File: src/rtl/vga_timing_pkg.sv
// Shared VGA timing definitions: line/frame phase encoding and default
// 640x480 timing constants for the horizontal and vertical counters.
package vga_timing_pkg;

   localparam int COUNT_W = 10;

   // Phase encoding is shared with the vertical counter; keep values fixed.
   typedef enum logic [1:0] {
      FRONT_PORCH = 2'd0,
      PULSE       = 2'd1,
      BACK_PORCH  = 2'd2,
      DISPLAY     = 2'd3
   } phase_t;

   localparam int H_CLKS        = 800;
   localparam int H_DISPLAY     = 640;
   localparam int H_PULSE       = 96;
   localparam int H_FRONT_PORCH = 16;
   localparam int H_BACK_PORCH  = 48;

   localparam int V_CLKS        = 525;
   localparam int V_DISPLAY     = 480;
   localparam int V_PULSE       = 2;
   localparam int V_FRONT_PORCH = 10;
   localparam int V_BACK_PORCH  = 33;

   function automatic bit timing_ok(input int clks, input int display,
                                    input int pulse, input int front_porch,
                                    input int back_porch);
      return clks == (display + pulse + front_porch + back_porch);
   endfunction

endpackage

File: src/rtl/horizontal_counter_if.sv
// Pixel-tick input and line-timing outputs of the horizontal counter.
interface horizontal_counter_if;
   import vga_timing_pkg::*;

   logic               i_pix_en;
   logic               o_Hsync;
   logic               o_h_display;
   logic [COUNT_W-1:0] o_h_pixel;
   logic               o_line_end;

   modport master (
      input  i_pix_en,
      output o_Hsync,
      output o_h_display,
      output o_h_pixel,
      output o_line_end
   );

   modport slave (
      output i_pix_en,
      input  o_Hsync,
      input  o_h_display,
      input  o_h_pixel,
      input  o_line_end
   );

endinterface

File: src/rtl/horizontal_counter.sv
// Horizontal VGA timing generator: walks front porch, sync, back porch and
// display per line, advancing one position per enabled pixel tick.
//
// state       | meaning
// FRONT_PORCH | count in [0, FP), hsync idle high
// PULSE       | count in [FP, SP), hsync driven low
// BACK_PORCH  | count in [SP, BP), hsync idle high
// DISPLAY     | count in [BP, HSYNC_CLKS), pixel column valid
module horizontal_counter
   import vga_timing_pkg::*;
#(
   parameter int HSYNC_CLKS        = H_CLKS,
   parameter int HSYNC_DISPLAY     = H_DISPLAY,
   parameter int HSYNC_PULSE       = H_PULSE,
   parameter int HSYNC_FRONT_PORCH = H_FRONT_PORCH,
   parameter int HSYNC_BACK_PORCH  = H_BACK_PORCH
)(
   input logic                  clk,
   input logic                  reset,
   horizontal_counter_if.master hc
);

   localparam int FP = HSYNC_FRONT_PORCH;
   localparam int SP = FP + HSYNC_PULSE;
   localparam int BP = SP + HSYNC_BACK_PORCH;

   localparam logic [COUNT_W-1:0] FP_LAST   = COUNT_W'(FP - 1);
   localparam logic [COUNT_W-1:0] SP_LAST   = COUNT_W'(SP - 1);
   localparam logic [COUNT_W-1:0] BP_LAST   = COUNT_W'(BP - 1);
   localparam logic [COUNT_W-1:0] LINE_LAST = COUNT_W'(HSYNC_CLKS - 1);
   localparam logic [COUNT_W-1:0] BP_START  = COUNT_W'(BP);

   generate
      if (!timing_ok(HSYNC_CLKS, HSYNC_DISPLAY, HSYNC_PULSE,
                     HSYNC_FRONT_PORCH, HSYNC_BACK_PORCH)) begin : g_cfg_err
         $error("horizontal_counter: HSYNC_CLKS does not equal the sum of the phase lengths");
      end
   endgenerate

   phase_t             state, state_nxt;
   logic [COUNT_W-1:0] count, count_nxt;
   logic               wrap;
   logic               hsync_q, hsync_nxt;
   logic               display_q, display_nxt;
   logic [COUNT_W-1:0] pixel_q, pixel_nxt;
   logic               line_end_q, line_end_nxt;

   always_ff @(posedge clk) begin
      if (reset) begin
         state      <= FRONT_PORCH;
         count      <= '0;
         hsync_q    <= 1'b1;
         display_q  <= 1'b0;
         pixel_q    <= '0;
         line_end_q <= 1'b0;
      end else begin
         state      <= state_nxt;
         count      <= count_nxt;
         hsync_q    <= hsync_nxt;
         display_q  <= display_nxt;
         pixel_q    <= pixel_nxt;
         line_end_q <= line_end_nxt;
      end
   end

   // Outputs are derived from the next state/count so they land in the same
   // cycle as the count they describe, with no extra pipeline stage.
   always_comb begin
      state_nxt    = state;
      count_nxt    = count;
      wrap         = 1'b0;
      line_end_nxt = 1'b0;
      if (hc.i_pix_en) begin
         wrap         = (count == LINE_LAST);
         count_nxt    = wrap ? '0 : count + 1'b1;
         line_end_nxt = wrap;
         case (state)
            FRONT_PORCH: if (count == FP_LAST) state_nxt = PULSE;
            PULSE:       if (count == SP_LAST) state_nxt = BACK_PORCH;
            BACK_PORCH:  if (count == BP_LAST) state_nxt = DISPLAY;
            DISPLAY:     if (wrap)             state_nxt = FRONT_PORCH;
            default:                           state_nxt = FRONT_PORCH;
         endcase
      end
      hsync_nxt   = (state_nxt != PULSE);
      display_nxt = (state_nxt == DISPLAY);
      pixel_nxt   = display_nxt ? (count_nxt - BP_START) : '0;
   end

   assign hc.o_Hsync     = hsync_q;
   assign hc.o_h_display = display_q;
   assign hc.o_h_pixel   = pixel_q;
   assign hc.o_line_end  = line_end_q;

endmodule

File: src/flat_wrapper.sv
// flat-port wrapper written by rule: the top's interface ports become plain ports
module horizontal_counter_flat import vga_timing_pkg::*;
#(
   parameter int HSYNC_CLKS        = H_CLKS,
   parameter int HSYNC_DISPLAY     = H_DISPLAY,
   parameter int HSYNC_PULSE       = H_PULSE,
   parameter int HSYNC_FRONT_PORCH = H_FRONT_PORCH,
   parameter int HSYNC_BACK_PORCH  = H_BACK_PORCH
)
  (clk, reset, hc_i_pix_en, hc_o_Hsync, hc_o_h_display, hc_o_h_pixel, hc_o_line_end);
  horizontal_counter_if hc_i ();
  input logic clk;
  input logic reset;
  input wire logic [$bits(hc_i.i_pix_en)-1:0] hc_i_pix_en;
  output wire logic [$bits(hc_i.o_Hsync)-1:0] hc_o_Hsync;
  output wire logic [$bits(hc_i.o_h_display)-1:0] hc_o_h_display;
  output wire logic [$bits(hc_i.o_h_pixel)-1:0] hc_o_h_pixel;
  output wire logic [$bits(hc_i.o_line_end)-1:0] hc_o_line_end;
  assign hc_i.i_pix_en = hc_i_pix_en;
  assign hc_o_Hsync = hc_i.o_Hsync;
  assign hc_o_h_display = hc_i.o_h_display;
  assign hc_o_h_pixel = hc_i.o_h_pixel;
  assign hc_o_line_end = hc_i.o_line_end;
  horizontal_counter #(.HSYNC_CLKS(HSYNC_CLKS), .HSYNC_DISPLAY(HSYNC_DISPLAY), .HSYNC_PULSE(HSYNC_PULSE), .HSYNC_FRONT_PORCH(HSYNC_FRONT_PORCH), .HSYNC_BACK_PORCH(HSYNC_BACK_PORCH)) u_core (.clk(clk), .reset(reset), .hc(hc_i));
endmodule
File: config.mk
export PLATFORM = asap7
export DESIGN_NAME = horizontal_counter_flat
export DESIGN_NICKNAME = d
export VERILOG_FILES = /design/src/rtl/vga_timing_pkg.sv /design/src/rtl/horizontal_counter_if.sv /design/src/rtl/horizontal_counter.sv /design/src/flat_wrapper.sv
export SDC_FILE = /design/constraint.sdc
export NUM_CORES = 1
export LEC_CHECK = 0
export ABC_AREA = 0
export BUFFER_PORTS_ARGS = -buffer_cell BUFx4_ASAP7_75t_R
export CAP_MARGIN = 20
export CORE_ASPECT_RATIO = 1.4
export CORE_UTILIZATION = 45
export CORNER = TC
export CTS_CLUSTER_DIAMETER = 10
export DETAILED_ROUTE_END_ITERATION = 8
export PLACE_DENSITY = 0.71
export SLEW_MARGIN = 15
export SYNTH_ARGS = -nofsm -noshare
export SYNTH_HDL_FRONTEND = slang
export SYNTH_SLANG_ARGS = --single-unit
File: constraint.sdc
# times in ps, capacitances in fF
create_clock -name clk -period 380 [get_ports clk]
set_input_delay 38 -clock clk [delete_from_list [all_inputs] [get_ports clk]]
set_output_delay 38 -clock clk [all_outputs]
set_load 2 [all_outputs]
==> report_table.html, run 1 <==
<table>
<tr><th>Metric</th><th>Value</th></tr>
<tr><th colspan="2">Outcome</th></tr>
<tr><td>Status</td><td>complete, no violations</td></tr>
<tr><th colspan="2">Routing</th></tr>
<tr><td>Amount of wire on M3 after detailed routing</td><td>147 µm</td></tr>
<tr><td>Remaining design rule violation count</td><td>0</td></tr>
<tr><td>Post-DRT Antenna Nets</td><td>0</td></tr>
<tr><td>Routed vias</td><td>1174</td></tr>
<tr><td>DRT M2 WL</td><td>96 µm</td></tr>
<tr><td>Routed vias/inst</td><td>5.75</td></tr>
<tr><td>Detailed-routed wire length on M4</td><td>20 µm</td></tr>
<tr><td>Number of violations reported at the end of detailed-routing iteration 0</td><td>2</td></tr>
<tr><td>Count of TritonRoute iterations in the first routing pass</td><td>2</td></tr>
<tr><td>Average wire per cell in the routed design</td><td>1.36 µm</td></tr>
<tr><td>Routed wire length</td><td>277 µm</td></tr>
<tr><th colspan="2">Placement</th></tr>
<tr><td>Quantity of I/O buffers inserted on ports</td><td>15</td></tr>
<tr><td>Routability-driven placement congestion ratio</td><td>0.534</td></tr>
<tr><td>Placed wire-length estimate after detailed placement</td><td>220 µm</td></tr>
<tr><td>Instance area at placement</td><td>20.1 µm²</td></tr>
<tr><th colspan="2">Worst setup path</th></tr>
<tr><td>Worst EP required</td><td>431 ps</td></tr>
<tr><td>Sort of element at the start of the critical path</td><td>flop</td></tr>
<tr><td>Ordered list of cells on the worst path</td><td>OR5x1 &gt; OR4x1 &gt; AO21x1 &gt; AO32x2 &gt; OA211x2</td></tr>
<tr><td>Slowest cell delay on critical path</td><td>81 ps</td></tr>
<tr><td>Critical-path top delay cell</td><td>DFFHQNx1</td></tr>
<tr><td>Type of the worst setup path</td><td>flop to flop</td></tr>
<tr><td>Number of buffers and inverters on the critical path</td><td>0</td></tr>
<tr><td>Family with the most delay on the worst path</td><td>compound AO/OA/AOI/OAI gates</td></tr>
<tr><td>Data arrival time of the critical path</td><td>359 ps</td></tr>
<tr><td>Largest driver fanout on the critical path</td><td>13</td></tr>
<tr><td>Capturing element type of the critical path</td><td>flop</td></tr>
<tr><th colspan="2">Power and ir drop</th></tr>
<tr><td>Peak supply drop</td><td>0.00215 V</td></tr>
<tr><td>Flop pwr share</td><td>67.4%</td></tr>
<tr><td>Switching part of the total power</td><td>22.5%</td></tr>
<tr><td>Leakage power summed over all cells</td><td>20.5 nW</td></tr>
<tr><td>Pwr per Cell Area</td><td>5720 mW/mm²</td></tr>
<tr><td>Comb power frac</td><td>4.0%</td></tr>
<tr><td>Int Power</td><td>0.0000908 W</td></tr>
<tr><td>Part of the total power dissipated in the clock network</td><td>28.7%</td></tr>
<tr><td>Psw</td><td>0.0000264 W</td></tr>
<tr><th colspan="2">Yosys</th></tr>
<tr><td>Yosys Warn Count</td><td>1</td></tr>
<tr><td>Post-synthesis share of cell area spent on xor and xnor gates</td><td>7.17%</td></tr>
<tr><td>Post-Syn Nets</td><td>140</td></tr>
<tr><td>Mean instance size in the synthesized netlist</td><td>0.131 µm²</td></tr>
<tr><td>Synthesized-area fraction occupied by and/or/nand/nor cells</td><td>31.4%</td></tr>
<tr><td>Area fraction in compound gates after synthesis</td><td>10.5%</td></tr>
<tr><td>Number of instances in the synthesized netlist</td><td>137</td></tr>
<tr><td>Largest family of logic cells by synthesized area</td><td>simple AND/OR/NAND/NOR gates</td></tr>
<tr><td>Post-synthesis cell area</td><td>17.9 µm²</td></tr>
<tr><td>Synth Register Bits</td><td>25</td></tr>
<tr><td>Adder and majority gate portion of the synthesized area</td><td>0%</td></tr>
<tr><td>Sequential-to-total area share from yosys stat</td><td>40.7%</td></tr>
<tr><td>Dominant synthesized flop cell</td><td>DFFHQNx1</td></tr>
<tr><td>Async set or reset register ratio after synthesis</td><td>0%</td></tr>
<tr><td>Post-synthesis cell type count</td><td>31</td></tr>
<tr><th colspan="2">Floorplanning</th></tr>
<tr><td>Die Span X</td><td>7.33 µm</td></tr>
<tr><td>Die area</td><td>69.4 µm²</td></tr>
<tr><td>Floorplan die height</td><td>9.46 µm</td></tr>
<tr><td>Core area</td><td>38.6 µm²</td></tr>
<tr><td>Count of pins on the block boundary</td><td>16</td></tr>
<tr><td>Row cnt</td><td>27</td></tr>
<tr><td>Initial core utilization</td><td>46.4%</td></tr>
<tr><th colspan="2">Layout</th></tr>
<tr><td>Commonest non-fill, non-tap cell in the layout</td><td>DFFHQNx1</td></tr>
<tr><td>Post-route standard cell area excluding fillers</td><td>20.5 µm²</td></tr>
<tr><td>Share of final-layout standard cells stronger than drive strength 1</td><td>36.0%</td></tr>
<tr><td>Number of filler instances in the final layout</td><td>203</td></tr>
<tr><td>Post-synthesis to final-layout area growth</td><td>14.5%</td></tr>
<tr><td>Final antenna diode count</td><td>0</td></tr>
<tr><td>Highest-count cells in the layout ignoring fill and taps</td><td>25 x DFFHQNx1, 22 x INVx1, 15 x BUFx4, 10 x AND3x1</td></tr>
<tr><td>Post-layout net count</td><td>154</td></tr>
<tr><td>Register area</td><td>7.29 µm²</td></tr>
<tr><td>Multi-input gate area</td><td>8.78 µm²</td></tr>
<tr><th colspan="2">Global routing</th></tr>
<tr><td>M2 Use GR</td><td>10.6%</td></tr>
<tr><td>M4 usage</td><td>1.25%</td></tr>
<tr><td>Congestion Overflow GR</td><td>0</td></tr>
<tr><td>Global-route wire length before repair</td><td>463 µm</td></tr>
<tr><td>Global-route M3 utilization</td><td>11.1%</td></tr>
<tr><td>Grt peak-use layer</td><td>M3</td></tr>
<tr><td>Number of global-route vias before repair</td><td>1071</td></tr>
<tr><td>Global-route usage over all layers</td><td>5.25%</td></tr>
<tr><td>Maximum number of pins on one net before global-route repair</td><td>14</td></tr>
<tr><th colspan="2">STA</th></tr>
<tr><td>Maximum achievable frequency</td><td>3250 MHz</td></tr>
<tr><td>Final sum of negative setup slack</td><td>0 ps</td></tr>
<tr><td>Worst Max-Slew Pin Slew</td><td>75.4 ps</td></tr>
<tr><td>Unrepaired setup endpoints after global routing</td><td>false</td></tr>
<tr><td>Count of pins over their slew limit</td><td>0</td></tr>
<tr><td>Final critical-path required period</td><td>308 ps</td></tr>
<tr><td>Period Utilization, post-route</td><td>81.0%</td></tr>
<tr><td>Worst rel slew slack</td><td>76.4%</td></tr>
<tr><td>Final Setup Violations</td><td>0</td></tr>
<tr><td>Final hold violations</td><td>0</td></tr>
<tr><td>Worst Clk Skew</td><td>4.64 ps</td></tr>
<tr><th colspan="2">Clocking</th></tr>
<tr><td>Clock buffers created by TritonCTS</td><td>3</td></tr>
<tr><td>TritonCTS clock tree</td><td>built</td></tr>
<tr><td>Clock transition at path regs</td><td>42 ps</td></tr>
<tr><td>CTS Root Buffer Type</td><td>BUFx2</td></tr>
<tr><td>Maximum clock insertion buffer count</td><td>2</td></tr>
<tr><td>CTS H-tree depth</td><td>1</td></tr>
<tr><td>Sink Count</td><td>25</td></tr>
<tr><td>Clock Latency Late Sink</td><td>51 ps</td></tr>
<tr><th colspan="2">Run</th></tr>
<tr><td>Maximum Capacitance Violations</td><td>0</td></tr>
<tr><th colspan="2">Worst hold path</th></tr>
<tr><td>Path category of the worst min-delay check</td><td>input pin to flop</td></tr>
</table>
## routing by layer
| layer | up-vias | part of all wire (%) |
|---|---|---|
| M2 | 632 | 35 |
| M7 | - | 0 |
| M6 | 0 | 0 |
| M1 | 470 | - |
| M5 | 0 | 4.3 |
| M4 | 15 | 7.2 |
| M3 | 57 | 53 |
## layout make-up
| type | count | share of cell area (%) |
|---|---|---|
| multi-input combinational | 83 | 42.8 |
| sequential | 25 | 35.6 |
| timing repair buffer | 16 | 7.82 |
| tap | 54 | 7.68 |
| inverter | 22 | 4.69 |
| clock buffer | 4 | 1.42 |
## worst register-to-register path, stage delays in order (launching register included)
cell and delay (ps):
DFFHQNx1 81, OR5x1 55, OR4x1 44, AO21x1 23
AO32x2 56, OA211x2 49
## cell families (layout without fill, tap and decap cells)
| family | Yosys count | in the layout |
|---|---|---|
| and+or+nand+nor | 58 | 58 |
| xor gates and xnor gates | 8 | 8 |
| DFF | 25 | 25 |
| AOI/OAI and AO/OA | 17 | 17 |
| buffers and inverters | 29 | 42 |
## path summary, 6_finish.rpt
check	from	endpoint	slack, ps	depth (start not counted)
setup reg to reg	u_core.count[4]$_SDFF_PP0_	u_core.hc.o_h_pixel[8]$_SDFF_PP0_	72	5
hold reg to reg	u_core.count[1]$_SDFF_PP0_	u_core.count[1]$_SDFF_PP0_	78	2
setup / recovery	u_core.count[4]$_SDFF_PP0_	u_core.hc.o_h_pixel[8]$_SDFF_PP0_	72	5
hold / removal	reset	u_core.count[5]$_SDFF_PP0_	14	3
## registers in the layout, summed over array words and instances, names as in the netlist
register and flops:
u_core.count 10, u_core.hc.o_h_pixel 10, u_core.state 2, u_core.hc.o_Hsync 1
u_core.hc.o_h_display 1, u_core.hc.o_line_end 1
## synthesized netlist by cell type (2+ instances only)
| cell | count | area (µm²) |
|---|---|---|
| OR2x2 | 3 | 0.262 |
| AND3x2 | 7 | 0.714 |
| OR3x1 | 5 | 0.437 |
| AND4x1 | 2 | 0.204 |
| OAI21x1 | 7 | 0.816 |
| AND2x2 | 8 | 0.700 |
| OR4x1 | 2 | 0.204 |
| XNOR2x2 | 7 | 1.12 |
| INVx1 | 22 | 0.962 |
| NOR2x1 | 8 | 0.700 |
| AND4x2 | 2 | 0.233 |
| BUFx2 | 2 | 0.146 |
| OA21x2 | 2 | 0.204 |
| AO21x1 | 4 | 0.350 |
| AND3x1 | 10 | 0.875 |
| BUFx3 | 2 | 0.175 |
| NAND2x1 | 5 | 0.437 |
| DFFHQNx1 | 25 | 7.29 |
| BUFx6f | 2 | 0.292 |
## timing repair
action                    4_1_cts  5_1_grt
hold buffers                    0        1
setup buffers                   0        0
hold endpoints to repair        0        1
gates resized for setup         0        0
## stage by stage
stage | utilization [%] | power, W | cells | setup WS, ps | hold WS, ps
6_report | 53.1 | 0.000117 | 204 | 72.2 | 14.5
5_1_grt | 53.1 | 0.000120 | 204 | 65.7 | 15.1
4_1_cts | 52.9 | 0.000117 | 203 | 75.2 | 0.365
3_5_place_dp | 52.2 | 0.0000870 | 199 | 80.1 | 62.3
2_1_floorplan | - | 0.0000863 | 137 | 105 | 35.2
3_3_place_gp | 52.2 | 0.0000870 | 199 | 86.6 | 61.6
## power by group through the flow
stage / Sequential (W) / Clock (W) / Combinational (W)
2_1_floorplan: 0.0000824 / 0 / 0.00000384
3_3_place_gp: 0.0000826 / 0 / 0.00000440
3_5_place_dp: 0.0000826 / 0 / 0.00000443
4_1_cts: 0.0000790 / 0.0000338 / 0.00000445
5_1_grt: 0.0000790 / 0.0000360 / 0.00000487
6_report: 0.0000790 / 0.0000336 / 0.00000464
No activity file was read; power rests on OpenSTA's default activity.
==> run 2, diff against run 1 <==
==> constraint.sdc (replaced) <==
# times in ps, capacitances in fF
create_clock -name clk -period 289 [get_ports clk]
set_input_delay 28.9 -clock clk [delete_from_list [all_inputs] [get_ports clk]]
set_output_delay 28.9 -clock clk [all_outputs]
set_load 2 [all_outputs]
==> run 2 against run 1 <==
  * Die area stayed put
  * Clock power is 130% higher
  * Critical path depth is 1 higher
  * Highest routed layer unchanged
==> report_table.html, run 2 (synthesized netlist as in run 1, its figures left out) <==
<table>
<tr><th>Metric</th><th>Value</th></tr>
<tr><th colspan="2">Layout</th></tr>
<tr><td>Share of final-layout standard cells stronger than drive strength 1</td><td>41.1%</td></tr>
<tr><td>Commonest non-fill, non-tap cell in the layout</td><td>DFFHQNx1</td></tr>
<tr><td>Highest-count cells in the layout ignoring fill and taps</td><td>25 x DFFHQNx1, 22 x INVx1, 15 x BUFx4, 12 x BUFx3, 10 x AND3x1</td></tr>
<tr><td>Number of filler instances in the final layout</td><td>188</td></tr>
<tr><td>Post-synthesis to final-layout area growth</td><td>23.0%</td></tr>
<tr><td>Register area</td><td>7.29 µm²</td></tr>
<tr><td>Final antenna diode count</td><td>0</td></tr>
<tr><td>Multi-input gate area</td><td>8.78 µm²</td></tr>
<tr><td>Post-route standard cell area excluding fillers</td><td>22.0 µm²</td></tr>
<tr><td>Post-layout net count</td><td>167</td></tr>
<tr><th colspan="2">Worst setup path</th></tr>
<tr><td>Slowest cell delay on critical path</td><td>71 ps</td></tr>
<tr><td>Data arrival time of the critical path</td><td>334 ps</td></tr>
<tr><td>Largest driver fanout on the critical path</td><td>9</td></tr>
<tr><td>Worst EP required</td><td>342 ps</td></tr>
<tr><td>Sort of element at the start of the critical path</td><td>flop</td></tr>
<tr><td>Ordered list of cells on the worst path</td><td>OR5x1 &gt; OR4x1 &gt; AO21x1 &gt; AO32x2 &gt; BUFx4f &gt; AND2x4</td></tr>
<tr><td>Type of the worst setup path</td><td>flop to flop</td></tr>
<tr><td>Critical-path top delay cell</td><td>DFFHQNx1</td></tr>
<tr><td>Family with the most delay on the worst path</td><td>simple AND/OR/NAND/NOR gates</td></tr>
<tr><td>Number of buffers and inverters on the critical path</td><td>1</td></tr>
<tr><td>Capturing element type of the critical path</td><td>flop</td></tr>
<tr><th colspan="2">Placement</th></tr>
<tr><td>Pre-CTS worst setup slack</td><td>11.8 ps</td></tr>
<tr><td>Placed wire-length estimate after detailed placement</td><td>225 µm</td></tr>
<tr><td>Instance area at placement</td><td>21.1 µm²</td></tr>
<tr><td>Routability-driven placement congestion ratio</td><td>0.517</td></tr>
<tr><td>Quantity of I/O buffers inserted on ports</td><td>15</td></tr>
<tr><th colspan="2">Floorplanning</th></tr>
<tr><td>Floorplan die height</td><td>9.46 µm</td></tr>
<tr><td>Count of pins on the block boundary</td><td>16</td></tr>
<tr><td>Die Span X</td><td>7.33 µm</td></tr>
<tr><td>Initial core utilization</td><td>46.4%</td></tr>
<tr><td>Row cnt</td><td>27</td></tr>
<tr><td>Core area</td><td>38.6 µm²</td></tr>
<tr><td>Die area</td><td>69.4 µm²</td></tr>
<tr><th colspan="2">STA</th></tr>
<tr><td>Worst Clk Skew</td><td>4.76 ps</td></tr>
<tr><td>Worst rel slew slack</td><td>81.2%</td></tr>
<tr><td>Count of pins over their slew limit</td><td>0</td></tr>
<tr><td>Final hold violations</td><td>0</td></tr>
<tr><td>Worst slack on hold paths</td><td>5.79 ps</td></tr>
<tr><td>Worst Max-Slew Pin Slew</td><td>60.0 ps</td></tr>
<tr><td>Period Utilization, post-route</td><td>97.2%</td></tr>
<tr><td>Maximum achievable frequency</td><td>3560 MHz</td></tr>
<tr><td>Unrepaired setup endpoints after global routing</td><td>false</td></tr>
<tr><td>Final Setup Violations</td><td>0</td></tr>
<tr><td>Final sum of negative setup slack</td><td>0 ps</td></tr>
<tr><td>Worst-case setup margin in the final layout</td><td>8.01 ps</td></tr>
<tr><td>Final critical-path required period</td><td>281 ps</td></tr>
<tr><th colspan="2">Routing</th></tr>
<tr><td>Number of violations reported at the end of detailed-routing iteration 0</td><td>22</td></tr>
<tr><td>Routed wire length</td><td>271 µm</td></tr>
<tr><td>Routed vias</td><td>1151</td></tr>
<tr><td>Average wire per cell in the routed design</td><td>1.25 µm</td></tr>
<tr><td>Count of TritonRoute iterations in the first routing pass</td><td>2</td></tr>
<tr><td>Remaining design rule violation count</td><td>0</td></tr>
<tr><td>Post-DRT Antenna Nets</td><td>0</td></tr>
<tr><td>Routed vias/inst</td><td>5.30</td></tr>
<tr><th colspan="2">Clocking</th></tr>
<tr><td>Clock transition at path regs</td><td>45 ps</td></tr>
<tr><td>TritonCTS clock tree</td><td>built</td></tr>
<tr><td>Clock Latency Late Sink</td><td>51 ps</td></tr>
<tr><td>Maximum clock insertion buffer count</td><td>2</td></tr>
<tr><td>Sink Count</td><td>25</td></tr>
<tr><td>Clock buffers created by TritonCTS</td><td>3</td></tr>
<tr><td>CTS H-tree depth</td><td>1</td></tr>
<tr><td>CTS Root Buffer Type</td><td>BUFx2</td></tr>
<tr><th colspan="2">Power and ir drop</th></tr>
<tr><td>Pwr per Cell Area</td><td>8570 mW/mm²</td></tr>
<tr><td>Peak supply drop</td><td>0.00564 V</td></tr>
<tr><td>Overall power</td><td>0.000189 W</td></tr>
<tr><td>Leakage power summed over all cells</td><td>23.7 nW</td></tr>
<tr><th colspan="2">Run</th></tr>
<tr><td>Maximum Capacitance Violations</td><td>0</td></tr>
<tr><th colspan="2">Global routing</th></tr>
<tr><td>Global-route wire length before repair</td><td>442 µm</td></tr>
<tr><td>Congestion Overflow GR</td><td>0</td></tr>
<tr><td>Global-route usage over all layers</td><td>5.05%</td></tr>
<tr><td>Maximum number of pins on one net before global-route repair</td><td>16</td></tr>
<tr><td>Number of global-route vias before repair</td><td>1114</td></tr>
<tr><th colspan="2">Outcome</th></tr>
<tr><td>Status</td><td>complete, no violations</td></tr>
<tr><th colspan="2">Worst hold path</th></tr>
<tr><td>Path category of the worst min-delay check</td><td>input pin to flop</td></tr>
</table>
==> run 2: repair_timing <==
item / 4_1_cts / 5_1_grt
endpoints found under the hold margin: 2 / 0
hold buffers: 1 / 0
setup buffers: 0 / 2
endpoints found under the setup margin: 0 / 4
resized for setup: 0 / 1
==> run 2: tightest hold or removal path, stage by stage <==
cell and delay (ps):
BUFx2 13, BUFx4 25, NOR2x1 11
==> run 2: worst paths after layout <==
check / slack, ps / start / cells past startpoint / endpoint
worst max-delay path: 8 / u_core.count[3]$_SDFF_PP0_ / 6 / u_core.hc.o_h_display$_SDFF_PP0_
worst min-delay path: 6 / reset / 3 / u_core.count[5]$_SDFF_PP0_
worst max register to register: 8 / u_core.count[3]$_SDFF_PP0_ / 6 / u_core.hc.o_h_display$_SDFF_PP0_
worst min register to register: 79 / u_core.count[6]$_SDFF_PP0_ / 2 / u_core.count[6]$_SDFF_PP0_
==> run 2: area by class of cell <==
cell class                 count  area share [%]
sequential                    25            33.1
clock buffer                   4            2.98
inverter                      22            4.37
tap                           54            7.15
timing repair buffer          29            12.6
multi-input combinational     83            39.8
==> run 2: metal layers <==
| metal | GRT usage, % | vias up | wire [µm] |
|---|---|---|---|
| M6 | 0 | 0 | 0 |
| M7 | 0 | - | 0 |
| M2 | 9.50 | 582 | 89 |
| M4 | 1.62 | 18 | 24 |
| M3 | 10.7 | 55 | 142 |
| M1 | - | 496 | - |
| M5 | 2.54 | 0 | 15 |
==> run 2: where the power goes <==
| part | internal, W | switching [W] |
|---|---|---|
| logic | 0.00000393 | 0.00000389 |
| clock network | 0.0000450 | 0.0000325 |
| registers | 0.000102 | 0.00000106 |
==> run 2: stage by stage <==
| stage | std cells | util, % |
|---|---|---|
| finish | 217 | 57.1 |
| global route | 217 | 57.1 |
| CTS | 215 | 56.6 |
| detailed placement | 210 | 54.7 |
| global placement | 210 | 54.7 |
| floorplan | 137 | - |
==> run 3, diff against run 2 <==
--- a/config.mk
+++ b/config.mk
@@ -13,7 +13,7 @@
 export CORNER = TC
 export CTS_CLUSTER_DIAMETER = 10
 export DETAILED_ROUTE_END_ITERATION = 8
-export PLACE_DENSITY = 0.71
+export PLACE_DENSITY = 0.7
 export SLEW_MARGIN = 15
 export SYNTH_ARGS = -nofsm -noshare
 export SYNTH_HDL_FRONTEND = slang
==> run 3 against run 2 <==
  * Power is 18% lower
  * Highest routed layer unchanged
  * Largest power group unchanged
  * Core utilization is 0.79 points lower
  * Final cell count rose by 0.46%
==> report_table.html, run 3 (synthesized netlist as in run 1, its figures left out) <==
<table>
<tr><th>Metric</th><th>Value</th></tr>
<tr><th colspan="2">Routing</th></tr>
<tr><td>Routed vias</td><td>1148</td></tr>
<tr><td>Amount of wire on M3 after detailed routing</td><td>153 µm</td></tr>
<tr><td>Post-DRT Antenna Nets</td><td>0</td></tr>
<tr><td>Remaining design rule violation count</td><td>0</td></tr>
<tr><td>Average wire per cell in the routed design</td><td>1.27 µm</td></tr>
<tr><td>DRT M2 WL</td><td>98 µm</td></tr>
<tr><td>Routed wire length</td><td>277 µm</td></tr>
<tr><td>Count of TritonRoute iterations in the first routing pass</td><td>3</td></tr>
<tr><td>Detailed-routed wire length on M4</td><td>16 µm</td></tr>
<tr><td>Highest layer used for signal routing</td><td>M5</td></tr>
<tr><td>Routed vias/inst</td><td>5.27</td></tr>
<tr><td>Number of violations reported at the end of detailed-routing iteration 0</td><td>14</td></tr>
<tr><th colspan="2">Worst setup path</th></tr>
<tr><td>Capturing element type of the critical path</td><td>flop</td></tr>
<tr><td>Family with the most delay on the worst path</td><td>simple AND/OR/NAND/NOR gates</td></tr>
<tr><td>Ordered list of cells on the worst path</td><td>OR5x1 &gt; OR4x1 &gt; AO21x1 &gt; AO32x2 &gt; BUFx3 &gt; AND2x4</td></tr>
<tr><td>Slowest cell delay on critical path</td><td>70 ps</td></tr>
<tr><td>Data arrival time of the critical path</td><td>338 ps</td></tr>
<tr><td>Reg-to-reg critical path startpoint</td><td>u_core.count[4]$_SDFF_PP0_</td></tr>
<tr><td>Number of buffers and inverters on the critical path</td><td>1</td></tr>
<tr><td>Sort of element at the start of the critical path</td><td>flop</td></tr>
<tr><td>Worst EP required</td><td>341 ps</td></tr>
<tr><td>CP Launch Point</td><td>u_core.count[4]$_SDFF_PP0_</td></tr>
<tr><td>Type of the worst setup path</td><td>flop to flop</td></tr>
<tr><td>Largest driver fanout on the critical path</td><td>9</td></tr>
<tr><td>Critical-path top delay cell</td><td>DFFHQNx1</td></tr>
<tr><th colspan="2">STA</th></tr>
<tr><td>Unrepaired setup endpoints after global routing</td><td>false</td></tr>
<tr><td>Final hold violations</td><td>0</td></tr>
<tr><td>Worst Max-Slew Pin Slew</td><td>60.0 ps</td></tr>
<tr><td>Final sum of negative setup slack</td><td>0 ps</td></tr>
<tr><td>Maximum achievable frequency</td><td>3490 MHz</td></tr>
<tr><td>Worst rel slew slack</td><td>81.3%</td></tr>
<tr><td>Final Setup Violations</td><td>0</td></tr>
<tr><td>Worst Clk Skew</td><td>4.47 ps</td></tr>
<tr><td>Count of pins over their slew limit</td><td>0</td></tr>
<tr><td>Final critical-path required period</td><td>286 ps</td></tr>
<tr><td>Period Utilization, post-route</td><td>99.1%</td></tr>
<tr><th colspan="2">Global routing</th></tr>
<tr><td>Number of global-route vias before repair</td><td>1155</td></tr>
<tr><td>Global-route wire length before repair</td><td>457 µm</td></tr>
<tr><td>Global-route usage over all layers</td><td>5.24%</td></tr>
<tr><td>Maximum number of pins on one net before global-route repair</td><td>14</td></tr>
<tr><td>Congestion Overflow GR</td><td>0</td></tr>
<tr><th colspan="2">Layout</th></tr>
<tr><td>Share of final-layout standard cells stronger than drive strength 1</td><td>41.5%</td></tr>
<tr><td>Number of filler instances in the final layout</td><td>207</td></tr>
<tr><td>Multi-input gate area</td><td>8.78 µm²</td></tr>
<tr><td>Post-synthesis to final-layout area growth</td><td>21.3%</td></tr>
<tr><td>Commonest non-fill, non-tap cell in the layout</td><td>DFFHQNx1</td></tr>
<tr><td>Register area</td><td>7.29 µm²</td></tr>
<tr><td>Highest-count cells in the layout ignoring fill and taps</td><td>25 x DFFHQNx1, 22 x INVx1, 15 x BUFx4, 14 x BUFx3, 10 x AND3x1</td></tr>
<tr><td>Final antenna diode count</td><td>0</td></tr>
<tr><td>Post-layout net count</td><td>168</td></tr>
<tr><td>Utilization after layout</td><td>56.3%</td></tr>
<tr><th colspan="2">Floorplanning</th></tr>
<tr><td>Die area</td><td>69.4 µm²</td></tr>
<tr><td>Die Span X</td><td>7.33 µm</td></tr>
<tr><td>Floorplan die height</td><td>9.46 µm</td></tr>
<tr><td>Core area</td><td>38.6 µm²</td></tr>
<tr><td>Initial core utilization</td><td>46.4%</td></tr>
<tr><td>Count of pins on the block boundary</td><td>16</td></tr>
<tr><td>Row cnt</td><td>27</td></tr>
<tr><th colspan="2">Power and ir drop</th></tr>
<tr><td>Leakage power summed over all cells</td><td>23.2 nW</td></tr>
<tr><td>Peak supply drop</td><td>0.00380 V</td></tr>
<tr><td>Pwr per Cell Area</td><td>7150 mW/mm²</td></tr>
<tr><th colspan="2">Clocking</th></tr>
<tr><td>Sink Count</td><td>25</td></tr>
<tr><td>Post-CTS resize count</td><td>0</td></tr>
<tr><td>Maximum clock insertion buffer count</td><td>2</td></tr>
<tr><td>Clock transition at path regs</td><td>41 ps</td></tr>
<tr><td>CTS Root Buffer Type</td><td>BUFx2</td></tr>
<tr><td>Clock buffers created by TritonCTS</td><td>3</td></tr>
<tr><td>TritonCTS clock tree</td><td>built</td></tr>
<tr><td>Clock Latency Late Sink</td><td>50 ps</td></tr>
<tr><td>CTS H-tree depth</td><td>1</td></tr>
<tr><th colspan="2">Run</th></tr>
<tr><td>Maximum Capacitance Violations</td><td>0</td></tr>
<tr><th colspan="2">Placement</th></tr>
<tr><td>Routability-driven placement congestion ratio</td><td>0.491</td></tr>
<tr><td>Placed wire-length estimate after detailed placement</td><td>225 µm</td></tr>
<tr><td>Quantity of I/O buffers inserted on ports</td><td>15</td></tr>
<tr><th colspan="2">Worst hold path</th></tr>
<tr><td>Path category of the worst min-delay check</td><td>input pin to flop</td></tr>
<tr><td>Min-delay src</td><td>reset</td></tr>
<tr><th colspan="2">Outcome</th></tr>
<tr><td>Status</td><td>complete, no violations</td></tr>
</table>
## run 3: cell count changes in the layout (fill, tap and decap cells not counted)
cell,previous run,this run
BUFx3,12,14
BUFx2,4,5
BUFx24,1,0
BUFx4f,1,0
## run 3: path summary, 6_finish.rpt
| path | endpoint | slack (ps) | depth (start not counted) |
|---|---|---|---|
| max | u_core.hc.o_h_display$_SDFF_PP0_ | 3 | 6 |
| min | u_core.count[5]$_SDFF_PP0_ | 6 | 3 |
| max reg2reg | u_core.hc.o_h_display$_SDFF_PP0_ | 3 | 6 |
| min reg2reg | u_core.count[6]$_SDFF_PP0_ | 78 | 2 |
## run 3: layout make-up
cell class	count	area share (%)
Multi-Input combinational cell	83	40.4
Tap cell	54	7.25
Inverter	22	4.43
Clock buffer	4	1.34
Sequential cell	25	33.6
Timing Repair Buffer	30	13.0
## run 3: worst min-delay path, cell delays in order
cell,delay (ps)
BUFx2,13
BUFx4,24
NOR2x1,11
## run 3: where the power goes
group           total [W]  switching (W)  internal, W  leakage (nW)
clock network   0.0000440      0.0000298    0.0000142         0.273
registers        0.000103    0.000000910     0.000102          5.47
logic          0.00000806     0.00000397   0.00000407          17.4
## run 3: timing repair
item	in CTS	in global routing
hold buffers	1	0
setup endpoints to repair	0	1
endpoints found under the hold margin	2	0
setup buffers	0	1
## run 3: stage by stage
step           cells  cell area [µm²]  power (W)  hold WS (ps)  setup slack (ps)
2_1_floorplan    137             17.9   0.000113          26.1              14.0
3_3_place_gp     212             21.3   0.000115          53.0              12.8
3_5_place_dp     212             21.3   0.000115          53.5              9.82
4_1_cts          217             21.6   0.000156          5.79              5.65
5_1_grt          218             21.7   0.000159          6.63              1.55
6_report         218             21.7   0.000155          6.21              2.60
## run 3: routing by layer
layer,up-vias,GRT usage (%)
M1,498,-
M2,600,10.2
M3,38,11.3
M4,12,1.31
M5,0,2.42
M6,0,0
M7,-,0
